File: src/rtl/display_scan_ctrl.sv
// Time-multiplexed 4-digit display scanner with a frame-aligned message override.
// A primary value is shown by default; an alternate requester can borrow the display for HOLD_FRAMES frames.
module display_scan_ctrl #(
  parameter int CLK_DIV     = 50000,
  parameter int BLANK_CYC   = 500,
  parameter int HOLD_FRAMES = 100
) (
  input  logic        clk,
  input  logic        rst,
  input  logic [15:0] base_val,
  input  logic [15:0] msg_val,
  input  logic        msg_req,
  input  logic [3:0]  digit_en,
  output logic        msg_ack,
  output logic        msg_busy,
  output logic [3:0]  digit,
  output logic [3:0]  an,
  output logic        frame_tick,
  output logic        o_dbg_state
);

  localparam int PW = (CLK_DIV > 1) ? $clog2(CLK_DIV) : 1;
  localparam int HW = $clog2(HOLD_FRAMES + 1);

  typedef enum logic {ST_BASE = 1'b0, ST_MSG = 1'b1} state_t;

  state_t          r_state;
  logic [PW-1:0]   r_pcnt;
  logic [1:0]      r_idx;
  logic [HW-1:0]   r_hold;
  logic [15:0]     r_base_snap;
  logic [15:0]     r_msg_snap;

  logic            w_slot_end;
  logic            w_frame_end;
  logic            w_active;
  logic [15:0]     w_snap;

  assign w_slot_end  = (r_pcnt == PW'(CLK_DIV - 1));
  assign w_frame_end = w_slot_end && (r_idx == 2'd3);

  always_ff @(posedge clk) begin
    if (!rst) begin
      r_state     <= ST_BASE;
      r_pcnt      <= '0;
      r_idx       <= 2'd0;
      r_hold      <= '0;
      r_base_snap <= 16'h0000;
      r_msg_snap  <= 16'h0000;
    end else begin
      r_pcnt <= w_slot_end ? '0 : r_pcnt + 1'b1;
      if (w_slot_end) begin
        r_idx <= r_idx + 2'd1;
      end
      // All content and ownership changes happen only on frame boundaries.
      if (w_frame_end) begin
        r_base_snap <= base_val;
        case (r_state)
          ST_BASE: begin
            if (msg_req) begin
              r_msg_snap <= msg_val;
              r_hold     <= HW'(HOLD_FRAMES);
              r_state    <= ST_MSG;
            end
          end
          ST_MSG: begin
            if (r_hold == HW'(1)) begin
              r_hold  <= '0;
              r_state <= ST_BASE;
            end else begin
              r_hold <= r_hold - 1'b1;
            end
          end
          default: r_state <= ST_BASE;
        endcase
      end
    end
  end

  // Outputs are gated by rst so they are idle from the first reset cycle.
  assign w_active    = rst && (r_pcnt >= PW'(BLANK_CYC)) && digit_en[r_idx];
  assign w_snap      = (r_state == ST_MSG) ? r_msg_snap : r_base_snap;
  assign an          = w_active ? ~(4'b0001 << r_idx) : 4'b1111;
  assign digit       = w_active ? w_snap[r_idx*4 +: 4] : 4'h0;
  assign msg_ack     = rst && (r_state == ST_BASE) && msg_req && w_frame_end;
  assign msg_busy    = rst && (r_state == ST_MSG);
  assign frame_tick  = rst && w_frame_end;
  assign o_dbg_state = r_state;

endmodule
File: config.mk
export PLATFORM = ihp-sg13g2
export DESIGN_NAME = display_scan_ctrl
export DESIGN_NICKNAME = d
export VERILOG_FILES = /design/src/rtl/display_scan_ctrl.sv
export SDC_FILE = /design/constraint.sdc
export NUM_CORES = 1
export LEC_CHECK = 0
export BUFFER_PORTS_ARGS = -buffer_cell sg13g2_buf_2
export CORE_MARGIN = 20
export CORE_UTILIZATION = 45
export CTS_BUF_LIST = sg13g2_buf_8
export DETAILED_ROUTE_END_ITERATION = 12
export PLACE_DENSITY = 0.76
export SKIP_CTS_REPAIR_TIMING = 1
export SYNTH_ARGS = -nofsm -noshare
export SYNTH_HDL_FRONTEND = slang
export SYNTH_SLANG_ARGS = --single-unit
export TNS_END_PERCENT = 5
File: constraint.sdc
create_clock -name clk -period 1.4 [get_ports clk]
set_input_delay 0.28 -clock clk [delete_from_list [all_inputs] [get_ports clk]]
set_output_delay 0.28 -clock clk [all_outputs]
set_load 0.02 [all_outputs]
# [Word level (Yosys, flattened, before mapping)]
# Cells that the tools add are included.
# Widths: inputs -> output; s select.
[word_totals] output_inout_bits=12 in_bits=39 elab_cells=42 ff_bits=58
[classes] shifts=2 n_mux=11 n_bitwise=3 addsub=3 n_lt_le_gt_ge=2 n_reduce_logical=11 eq_ne=4
[op_table] operator="$add 16x1->16 const B" n=1
[op_table] operator="$eq 16x16->1 const B" n=1
[op_table] operator="$ge 16x9->1 const B" n=1
[op_table] operator="$mux 16" n=1
[op_table] operator="$shiftx 16x5->4" n=1
[op_table] operator="$mux 7" n=2
[op_table] operator="$pmux 7 s2" n=1
[op_table] operator="$logic_and 1x1->1" n=8
[op_table] operator="$mux 4" n=2
[op_table] operator="$eq 7x1->1 const B" n=1
[op_table] operator="$sub 7x1->7 const B" n=1
[op_table] operator="$not 4->4" n=1
[op_table] operator="$shl 1x2->4 const A" n=1
[op_table] operator="$lt 2x3->1 const B" n=1
[op_table] operator="$mux 1" n=3
[op_table] operator="$reduce_and 3->1" n=1
[op_table] operator="$add 2x1->2 const B" n=1
[op_table] operator="$bmux 1 s2" n=1
[op_table] operator="$eq 2x2->1 const B" n=1
[op_table] operator="$ne 2x2->1 const B" n=1
[op_table] operator="$not 1->1" n=2
[op_table] operator="$pmux 1 s2" n=1
[op_table] operator="$reduce_and 2->1" n=1
[op_table] operator="$reduce_or 2->1" n=1

# [Logic depth before layout (Yosys ltp)]
# Gate-level depths: netlist (run 1).
[depth] depth_word=4 ltp_mapped=7 mapped_depth_nobuf=5

# [Worst setup path before layout (run 1)]
# No wires, ideal clock.
[synth_timing] kind="flip-flop to output port" from="reg r_pcnt[3]" to="out msg_ack" arrival_ns=1.219 path_buffers=1 path_stages_with_launch=6 path_slack_ns=-0.099 path_cell_list="dfrbpq_1 nand4_1 nor4_1 nand4_1 buf_1 nor3_1"
[synth_between] elab_chain_cells=3
[synth_lines] item="from (decl)" line="28" source="logic [PW-1:0] r_pcnt;"
[synth_lines] item="from (signal assigned)" line="51" source="r_pcnt <= w_slot_end ? '0 : r_pcnt + 1'b1;"
[synth_lines] item="$eq 16x16->1" line="39" source="assign w_slot_end = (r_pcnt == PW'(CLK_DIV - 1));"
[synth_lines] item="$logic_and 1x1->1" line="40" source="assign w_frame_end = w_slot_end && (r_idx == 2'd3);"
[synth_lines] item="$logic_and 1x1->1" line="85" source="assign msg_ack = rst && (r_state == ST_BASE) && msg_req && w_frame_end;"
[synth_lines] item="to (decl)" line="14" source="output logic msg_ack,"
# Every way passes these cells.

# [Final worst setup path (run 1)]
[layout_timing] from="reg r_pcnt[2]" to="out msg_ack"
# Same word-level chain as after synthesis.

==> results of run 1 <==
==> final cells by class <==
| type | count | area (sq um) | area share |
|---|---|---|---|
| repair buffers | 103 | 974 | 0.135 |
| clock buffers | 17 | 401 | 0.0554 |
| clock inverters | 6 | 32.7 | 0.00451 |
| multi-input cells | 220 | 2520 | 0.349 |
| flip-flops and latches | 58 | 2850 | 0.394 |
| tie cells | 58 | 421 | 0.0582 |
| inverters | 6 | 32.7 | 0.00451 |
==> cells by family (layout without fill, tap and decap cells) <==
logic type | count (synthesis) | count (layout) | synth area share
AOI/OAI and AO/OA | 35 | 35 | 0.0611
xor gates and xnor gates | 17 | 17 | 0.0447
buffers and inverters | 25 | 132 | 0.0358
DFF | 58 | 58 | 0.515
muxes | 25 | 25 | 0.115
other | 1 | 58 | 0.00131
and+or+nand+nor | 143 | 143 | 0.228
==> state kept, by name, indices dropped and copies added, names as in the netlist <==
| name | cells |
|---|---|
| r_msg_snap | 16 |
| r_hold | 7 |
| r_idx | 2 |
| o_dbg_state | 1 |
| r_pcnt | 16 |
| r_base_snap | 16 |
==> per-layer routing <==
metal	vias up	GRT usage	share of wire
Metal1	1378	-	-
Metal2	1084	0.174	0.56
Metal3	76	0.0966	0.40
Metal4	3	0.000825	0.042
Metal5	-	0	0.0017
==> cells in the mapped netlist, types with 5 or more instances <==
library cell	number
a21oi_1	24
nand2_1	48
nor2_1	26
buf_1	15
inv_1	6
xor2_1	7
xnor2_1	10
nand3_1	10
mux4_1	9
nor3_1	9
dfrbpq_1	58
nor4_1	5
mux2_1	16
o21ai_1	6
and2_1	20
==> report_power, final <==
| group | switching [W] | internal (W) |
|---|---|---|
| clock network | 0.000480 | 0.000893 |
| logic | 0.0000535 | 0.0000406 |
| registers | 0.00000259 | 0.00225 |
==> per-stage QoR <==
stage / hold slack, ns / total power (W) / cell area, sq um / util / TNS [ns]
after floorplan: 0.277 / 0.00231 / 5940 / - / -0.0372
after global routing: 0.225 / 0.00383 / 7240 / 0.619 / -3.91
after detailed placement: 0.290 / 0.00236 / 6590 / 0.564 / -0.975
after global placement: 0.286 / 0.00236 / 6590 / 0.564 / 0
final: 0.231 / 0.00372 / 7240 / 0.619 / -0.899
after CTS: 0.222 / 0.00375 / 7030 / 0.601 / -3.12
==> worst paths after layout <==
check	from	end	slack [ns]
min reg2reg	r_base_snap[6]$_SDFFE_PN0P_	r_base_snap[6]$_SDFFE_PN0P_	0.30
max reg2reg	r_pcnt[2]$_SDFF_PP0_	r_hold[1]$_SDFFE_PN0P_	-0.04
min	base_val[7]	r_base_snap[7]$_SDFFE_PN0P_	0.23
max	r_pcnt[2]$_SDFF_PP0_	msg_ack	-0.12
==> worst min-delay path, stage by stage <==
cell	delay [ns]
buf_2	0.06
nand2_1	0.03
a21oi_1	0.05
==> impl_metrics.ini, run 1 <==
[global_routing]
grt_use_total = 0.0656
grt_overflow = 0
grt_pass1_wl_microns = 16200
grt_pass1_vias = 2548
antenna_found_initial = 0
grt_max_degree = 17

[cells_and_area]
layout_commonest_cell = tiehi
instances_no_fill = 468
n_antenna_cell = 0
fin_nets = 503
drive_gt1_frac = 0.214
fillers = 591
synthToLayoutAreaGrowth_pct = 31.1
layout_common_cells = tiehi, buf_2, dfrbpq_1

[synth]
ys.flop_type = dfrbpq_1
synth_area_sq_um = 5520
ys_types = 30
synth_warnings = 1
ys_seq_area_frac = 0.515
synthCells = 304
synthTopCellsByArea = dfrbpq_1, nand2_1, mux4_1
syn_avg_cell_area_sq_um = 18.2
synth_seq_cells = 58
post-synth-top-area-fraction = 0.515
synth_top_area_cell = dfrbpq_1

[drt]
drc_errors = 0
vias = 2541
ant_nets = 0
viasPerCell = 5.43
detail_route.iter0.violations = 184
routedLengthmetal2_microns = 5930
routed_wl_microns = 10600
first_pass_iters = 4
wire_per_inst_microns = 22.6
routed-wl-metal3_microns = 4170
route.metal4.wl_microns = 441

[sta]
hold_violations = 0
relSlewSlack = 0.919
slew_viol_final = 0
fanout_violations = 1
fin_skew_ns = 0.00342
setup_viol = 25
worst_slew_pin_slew_ns = 0.202
min_period_over_period = 1.08
max_freq_mhz = 659
finalCriticalPeriod_ns = 1.52
worst_slack_ns = -0.118
grt_setup_unrepaired = true

[min_path]
hp-class = primary input to flop
min_path_cells = 3

[critical_path]
crit_path_max_incr_delay_ns = 0.21
required_ns = 1.12
worst-path-stages = 6
setup.worst_path.start_class = flop
end_kind = primary output
rr_worst_depth = 8
path_cells = nand4_1 > nor4_2 > nand4_1 > buf_2 > nor3_2 > buf_2
cp_max_fo = 3
critical_path.top_delay_family = simple AND/OR/NAND/NOR gates
crit_slowest_cell = nand4_1
worst-path-buf-inv = 2
worstPathArrival_ns = 1.24
crit_type = flop to primary output

[status]
status = finished, violations left
violations = fanout limit, setup timing

[clock_network]
clk_pin_slew_worst_paths_ns = 0.03
insertion_delay_ns = 0.22
cts_max_level = 4
cts_tree = done
cts_sinks = 58
numCtsBuffers = 17
clk_path_buf_depth = 2
clockRootBuffer = buf_8

[power_and_ir_drop]
peakVddDrop_mv = 18.8
leakage_nw = 320
p_per_area_nw_per_um2 = 515

[floorplanning]
nWellTaps = 0
die_h_microns = 151
initial_utilization = 0.473
dieArea_sq_um = 22700
core_sq_um = 11700
io_pins = 51
fp.dieW_microns = 151
rows = 28

[place]
dp_worst_setup_slack_ns = -0.0657
dp_hpwl_microns = 8320
portBuffers = 50
gp_congestion = 0.533
dp.cells = 436

[flow_run]
max_cap_viol_count = 0
No activity file was read; power rests on OpenSTA's default activity.
==> run 2, diff against run 1 <==
--- a/config.mk
+++ b/config.mk
@@ -6,10 +6,12 @@
 export NUM_CORES = 1
 export LEC_CHECK = 0
+export ABC_AREA = 1
 export BUFFER_PORTS_ARGS = -buffer_cell sg13g2_buf_2
 export CORE_MARGIN = 20
 export CORE_UTILIZATION = 45
 export CTS_BUF_LIST = sg13g2_buf_8
+export CTS_CLUSTER_SIZE = 4
 export DETAILED_ROUTE_END_ITERATION = 12
-export PLACE_DENSITY = 0.76
+export PLACE_DENSITY = 0.77
 export SKIP_CTS_REPAIR_TIMING = 1
 export SYNTH_ARGS = -nofsm -noshare
==> constraint.sdc (replaced) <==
create_clock -name clk -period 1.4 [get_ports clk]
set_input_delay 0.07 -clock clk [delete_from_list [all_inputs] [get_ports clk]]
set_output_delay 0.07 -clock clk [all_outputs]
set_load 0.02 [all_outputs]
==> run 2 against run 1 <==
  * The flow still finishes with violations (fanout limit, setup timing)
  * Global-route usage rose by 0.13 points
  * Worst hold slack got worse by 0.22 ns
  * Critical path depth rose by 2
  * Combinational power rose by 10%
  * Non-clock buffer count rose by 3
  * Sequential power barely moved
  * Critical endpoint unchanged
  * Sequential share of layout area rose by 0.41 points
  * Final area fell by 0.65%
  * Die area fell by 1.4%
  * Utilization rose by 0.14 points
  * Clock power barely moved
  * Worst setup slack improved by 0.11 ns
  * Critical path type unchanged
==> impl_metrics.ini, run 2 <==
[synth]
post-synth-top-area-fraction = 0.525
synth_area_sq_um = 5410
ys.flop_type = dfrbpq_1
ys_seq_area_frac = 0.525
synthCells = 361
synth_common_cells = nand2_1, dfrbpq_1, inv_1
syn_avg_cell_area_sq_um = 15.0
ys_types = 30
synth.most_common_cell = nand2_1
synth_seq_cells = 58
synthTopCellsByArea = dfrbpq_1, nand2_1, a21oi_1
synth_warnings = 1
synth_top_area_cell = dfrbpq_1

[critical_path]
path_cells = nor2_2 > nor2b_2 > nand2b_2 > nor3_2 > nand3_1 > buf_2 > nor4_2 > buf_2
crit_type = flop to primary output
setup.worst_path.start_class = flop
required_ns = 1.33
end_kind = primary output
worstPathArrival_ns = 1.34
crit_slowest_cell = dfrbpq_1
crit_top_cell = buf_2
critical_path.top_delay_family = simple AND/OR/NAND/NOR gates
crit_path_max_incr_delay_ns = 0.20
worst-path-buf-inv = 2
cp_max_fo = 3

[floorplanning]
initial_utilization = 0.467
dieArea_sq_um = 22400
fp.dieW_microns = 150
rows = 28
io_pins = 51
die_h_microns = 150
nWellTaps = 0
core_sq_um = 11600

[clock_network]
clk_path_buf_depth = 2
clk_pin_slew_worst_paths_ns = 0.03
cts_max_level = 4
numCtsBuffers = 17
cts_sinks = 58
cts_tree = done
clockRootBuffer = buf_8
insertion_delay_ns = 0.22

[global_routing]
antenna_found_initial = 0
grt_overflow = 0
grt_pass1_wl_microns = 16700
grt_use_total = 0.0669
grt_pass1_vias = 2782
grt_max_degree = 17

[power_and_ir_drop]
peakVddDrop_mv = 8.30
leakage_nw = 308
p_per_area_nw_per_um2 = 520

[drt]
first_pass_iters = 4
viasPerCell = 5.21
routedLengthmetal2_microns = 6200
wire_per_inst_microns = 20.5
drc_errors = 0
route.metal4.wl_microns = 283
routed_wl_microns = 10900
ant_nets = 0
detail_route.iter0.violations = 202
vias = 2775
routed-wl-metal3_microns = 4450

[status]
violations = fanout limit, setup timing
status = finished, violations left

[cells_and_area]
synthToLayoutAreaGrowth_pct = 32.8
fin_nets = 568
multiInputGateArea_sq_um = 2180
fillers = 636
layout_common_cells = nand2_1, buf_2, tiehi
instances_no_fill = 533
final_cell_area_sq_um = 7190
drive_gt1_frac = 0.236
layout_commonest_cell = nand2_1
regArea_sq_um = 2860
reg_top3 = r_base_snap (16), r_msg_snap (16), r_pcnt (16)
n_antenna_cell = 0

[sta]
tns_ns = -0.00904
setup_viol = 1
max_freq_mhz = 710
fin_skew_ns = 0.00297
worst_slew_pin_slew_ns = 0.210
fin_hold_ws_ns = 0.00798
hold_violations = 0
relSlewSlack = 0.916
min_period_over_period = 1.01
grt_setup_unrepaired = true
finalCriticalPeriod_ns = 1.41
fanout_violations = 1
slew_viol_final = 0
worst_slack_ns = -0.00904

[place]
portBuffers = 50
dpl_cell_area_sq_um = 6410
dp_hpwl_microns = 8330
dp_worst_setup_slack_ns = 0.0309
dp.cells = 486
gp_congestion = 0.535

[flow_run]
max_cap_viol_count = 0

[min_path]
hp-class = primary input to flop
run 2: changes by cell type in the layout (fill, tap and decap cells not counted), moves of 10 or more:
cell / previous run / this run
inv_1: 12 / 43
nand2_1: 48 / 76
and2_1: 20 / 1
o21ai_1: 6 / 24
mux2_1: 16 / 0
a21oi_1: 19 / 34
nand2_2: 0 / 12
a22oi_1: 2 / 12
run 2: worst register-to-register path: stages, from the launching register on:
cell	delay, ns
dfrbpq_2	0.19
nand3_1	0.12
inv_2	0.07
nand2_2	0.08
nor4_1	0.21
nand4_1	0.13
buf_2	0.14
inv_4	0.04
buf_8	0.08
nand2_1	0.06
a21oi_1	0.08
run 2: metrics by stage:
stage	utilization	total power, W
after floorplan	-	0.00231
after global placement	0.553	0.00236
after detailed placement	0.553	0.00236
after CTS	0.591	0.00374
after global routing	0.621	0.00384
final	0.621	0.00374
run 2: worst paths after layout:
path                                        to  cells past startpoint                  from  slack [ns]
setup reg to reg   r_msg_snap[15]$_SDFFE_PN0P_                     10  r_pcnt[0]$_SDFF_PP0_        0.06
setup / recovery                       msg_ack                      8  r_pcnt[5]$_SDFF_PP0_      -0.009
hold reg to reg           r_pcnt[0]$_SDFF_PP0_                      1  r_pcnt[0]$_SDFF_PP0_        0.27
hold / removal    r_base_snap[15]$_SDFFE_PN0P_                      3          base_val[15]       0.008
run 2: power by group:
group | switching [W] | internal, W | total, W
Combinational | 0.0000558 | 0.0000486 | 0.000104
Sequential | 0.00000288 | 0.00225 | 0.00226
Clock | 0.000483 | 0.000893 | 0.00138
Total | 0.000541 | 0.00319 | 0.00374
run 2: kinds of logic (layout without fill, tap and decap cells):
family          after synthesis  after routing  share of synthesized area
compound gates               76             76                      0.137
simple gates                166            166                      0.255
other cells                   1             58                    0.00134
flops                        58             58                      0.525
buf+inv                      58            173                     0.0767
xor+xnor                      2              2                    0.00536
run 2: final cells by class:
cell class              count  share of cell area
repair buffers            106               0.144
tie cells                  58              0.0586
flip-flops and latches     58               0.398
clock buffers              17              0.0558
multi-input cells         244               0.303
inverters                  44              0.0361
clock inverters             6             0.00454
run 2: layer usage:
metal,part of all wire,up-vias,GRT usage
Metal5,0,-,0
Metal4,0.026,0,0
Metal1,-,1516,-
Metal2,0.57,1206,0.169
Metal3,0.41,53,0.106
==> run 3, diff against run 2 <==
- PLACE_DENSITY: 0.77 -> 0.7
- RECOVER_POWER: unset -> 50
==> run 3 against run 2 <==
  * The flow finishes with violations (fanout limit)
  * Global-route usage is 0.15 points lower
  * Flip-flop and latch count is the same
  * Clock power is essentially flat
  * Final area down 1.9%
  * Clock skew decreased by 0.0012 ns
  * Die area unchanged
  * Critical endpoint unchanged
  * Non-clock buffer count decreased by 15
  * Via count fell by 4.6%
==> impl_metrics.ini, run 3 (synthesis gave the netlist of run 2 again) <==
[status]
status = finished, violations left
violations = fanout limit

[drt]
viasPerCell = 5.11
drc_errors = 0
wire_per_inst_microns = 19.9
detail_route.iter0.violations = 142
first_pass_iters = 4
routed_wl_microns = 10300
vias = 2647
ant_nets = 0

[place]
dp_hpwl_microns = 8120
gp_congestion = 0.545
portBuffers = 50

[sta]
fin_skew_ns = 0.00176
hold_violations = 0
setup_viol = 0
min_period_over_period = 0.986
tns_ns = 0
slew_viol_final = 0
relSlewSlack = 0.916
max_freq_mhz = 725
fin_hold_ws_ns = 0.00914
finalCriticalPeriod_ns = 1.38
fanout_violations = 1
worst_slew_pin_slew_ns = 0.210
grt_setup_unrepaired = true

[clock_network]
cts_max_level = 4
cts_tree = done
numCtsBuffers = 17
cts_sinks = 58
clockRootBuffer = buf_8
clk_pin_slew_worst_paths_ns = 0.03
clk_path_buf_depth = 2
insertion_delay_ns = 0.22

[floorplanning]
rows = 28
core_sq_um = 11600
die_h_microns = 150
fp.dieW_microns = 150
nWellTaps = 0
io_pins = 51
initial_utilization = 0.467
dieArea_sq_um = 22400

[cells_and_area]
synthToLayoutAreaGrowth_pct = 30.2
fillers = 645
layout_common_cells = nand2_1, tiehi, buf_2
fin_nets = 553
drive_gt1_frac = 0.224
reg_top3 = r_base_snap (16), r_msg_snap (16), r_pcnt (16)
n_antenna_cell = 0
layout_commonest_cell = nand2_1

[critical_path]
setup.worst_path.start_class = flop
r2r_end = r_msg_snap[1]$_SDFFE_PN0P_
crit_slowest_cell = dfrbpq_2
critical_path.top_delay_family = simple AND/OR/NAND/NOR gates
worstPathArrival_ns = 1.31
cp_max_fo = 4
r2r-start = r_pcnt[0]$_SDFF_PP0_
crit_path_max_incr_delay_ns = 0.19
crit_type = flop to primary output
worst-path-buf-inv = 3
end_kind = primary output
rr_worst_depth = 9
required_ns = 1.33
path_cells = nand3_1 > inv_2 > nand2_2 > nor3_2 > nand3_1 > buf_2 > nor4_2 > buf_2
rrSetupSlack_ns = 0.03

[global_routing]
grt_pass1_wl_microns = 16100
grt_overflow = 0
antenna_found_initial = 0
grt_max_degree = 17
grt_pass1_vias = 2710
grt_use_total = 0.0654

[min_path]
hold_start = base_val[15]
hp-class = primary input to flop
min_path_cells = 3
hold_path_end = r_base_snap[15]$_SDFFE_PN0P_

[power_and_ir_drop]
leakage_nw = 314
peakVddDrop_mv = 15.4
p_per_area_nw_per_um2 = 528

[flow_run]
max_cap_viol_count = 0
run 3: cell types whose count changed in the layout (fill, tap and decap cells not counted), sizes merged:
cell         before  now
buf             116  106
dlygate4sd3       7    2
run 3: worst min-delay path, stage by stage:
cell	delay [ns]
buf_2	0.06
nand2_2	0.03
o21ai_1	0.04
run 3: layout make-up:
| type | instances | area, sq um | share of cell area |
|---|---|---|---|
| Tie cell | 58 | 421 | 0.0597 |
| Multi-Input combinational cell | 244 | 2200 | 0.311 |
| Clock inverter | 6 | 32.7 | 0.00463 |
| Inverter | 44 | 256 | 0.0363 |
| Timing Repair Buffer | 91 | 893 | 0.127 |
| Clock buffer | 17 | 401 | 0.0569 |
| Sequential cell | 58 | 2850 | 0.405 |
run 3: power breakdown:
| group | internal [W] | switching (W) | total [W] |
|---|---|---|---|
| Sequential | 0.00225 | 0.00000294 | 0.00226 |
| Combinational | 0.0000413 | 0.0000536 | 0.0000950 |
| Clock | 0.000893 | 0.000477 | 0.00137 |
| Total | 0.00319 | 0.000534 | 0.00372 |
run 3: routing by layer:
| metal | GRT usage | wire length, microns | vias to the layer above |
|---|---|---|---|
| Metal1 | - | - | 1487 |
| Metal2 | 0.167 | 5810 | 1130 |
| Metal3 | 0.103 | 4350 | 30 |
| Metal4 | 0 | 173 | 0 |
| Metal5 | 0 | 0 | - |
run 3: metrics by stage:
step | cells | setup slack [ns] | instance area [sq um] | total power [W] | utilization
3_3_place_gp | 487 | 0.0405 | 6400 | 0.00236 | 0.553
6_report | 518 | 0.0202 | 7050 | 0.00372 | 0.609
3_5_place_dp | 487 | 0.00554 | 6400 | 0.00236 | 0.553
5_1_grt | 518 | -0.127 | 7050 | 0.00383 | 0.609
4_1_cts | 510 | -0.140 | 6840 | 0.00373 | 0.590
2_1_floorplan | 418 | 0.177 | 5830 | 0.00231 | -
run 3: worst max-delay path by stage:
stage                     startpoint                      endpoint  slack (ns)  cells after the start
3_5_place_dp    r_pcnt[1]$_SDFF_PP0_    r_msg_snap[1]$_SDFFE_PN0P_       0.006                      9
6_report        r_pcnt[0]$_SDFF_PP0_                       msg_ack        0.02                      8
4_1_cts        r_pcnt[13]$_SDFF_PP0_                    frame_tick       -0.14                      7
3_3_place_gp   r_pcnt[13]$_SDFF_PP0_    r_msg_snap[5]$_SDFFE_PN0P_        0.04                      8
5_1_grt         r_pcnt[0]$_SDFF_PP0_                       msg_ack       -0.13                      8
2_1_floorplan  r_pcnt[13]$_SDFF_PP0_  r_base_snap[10]$_SDFFE_PN0P_        0.18                      8
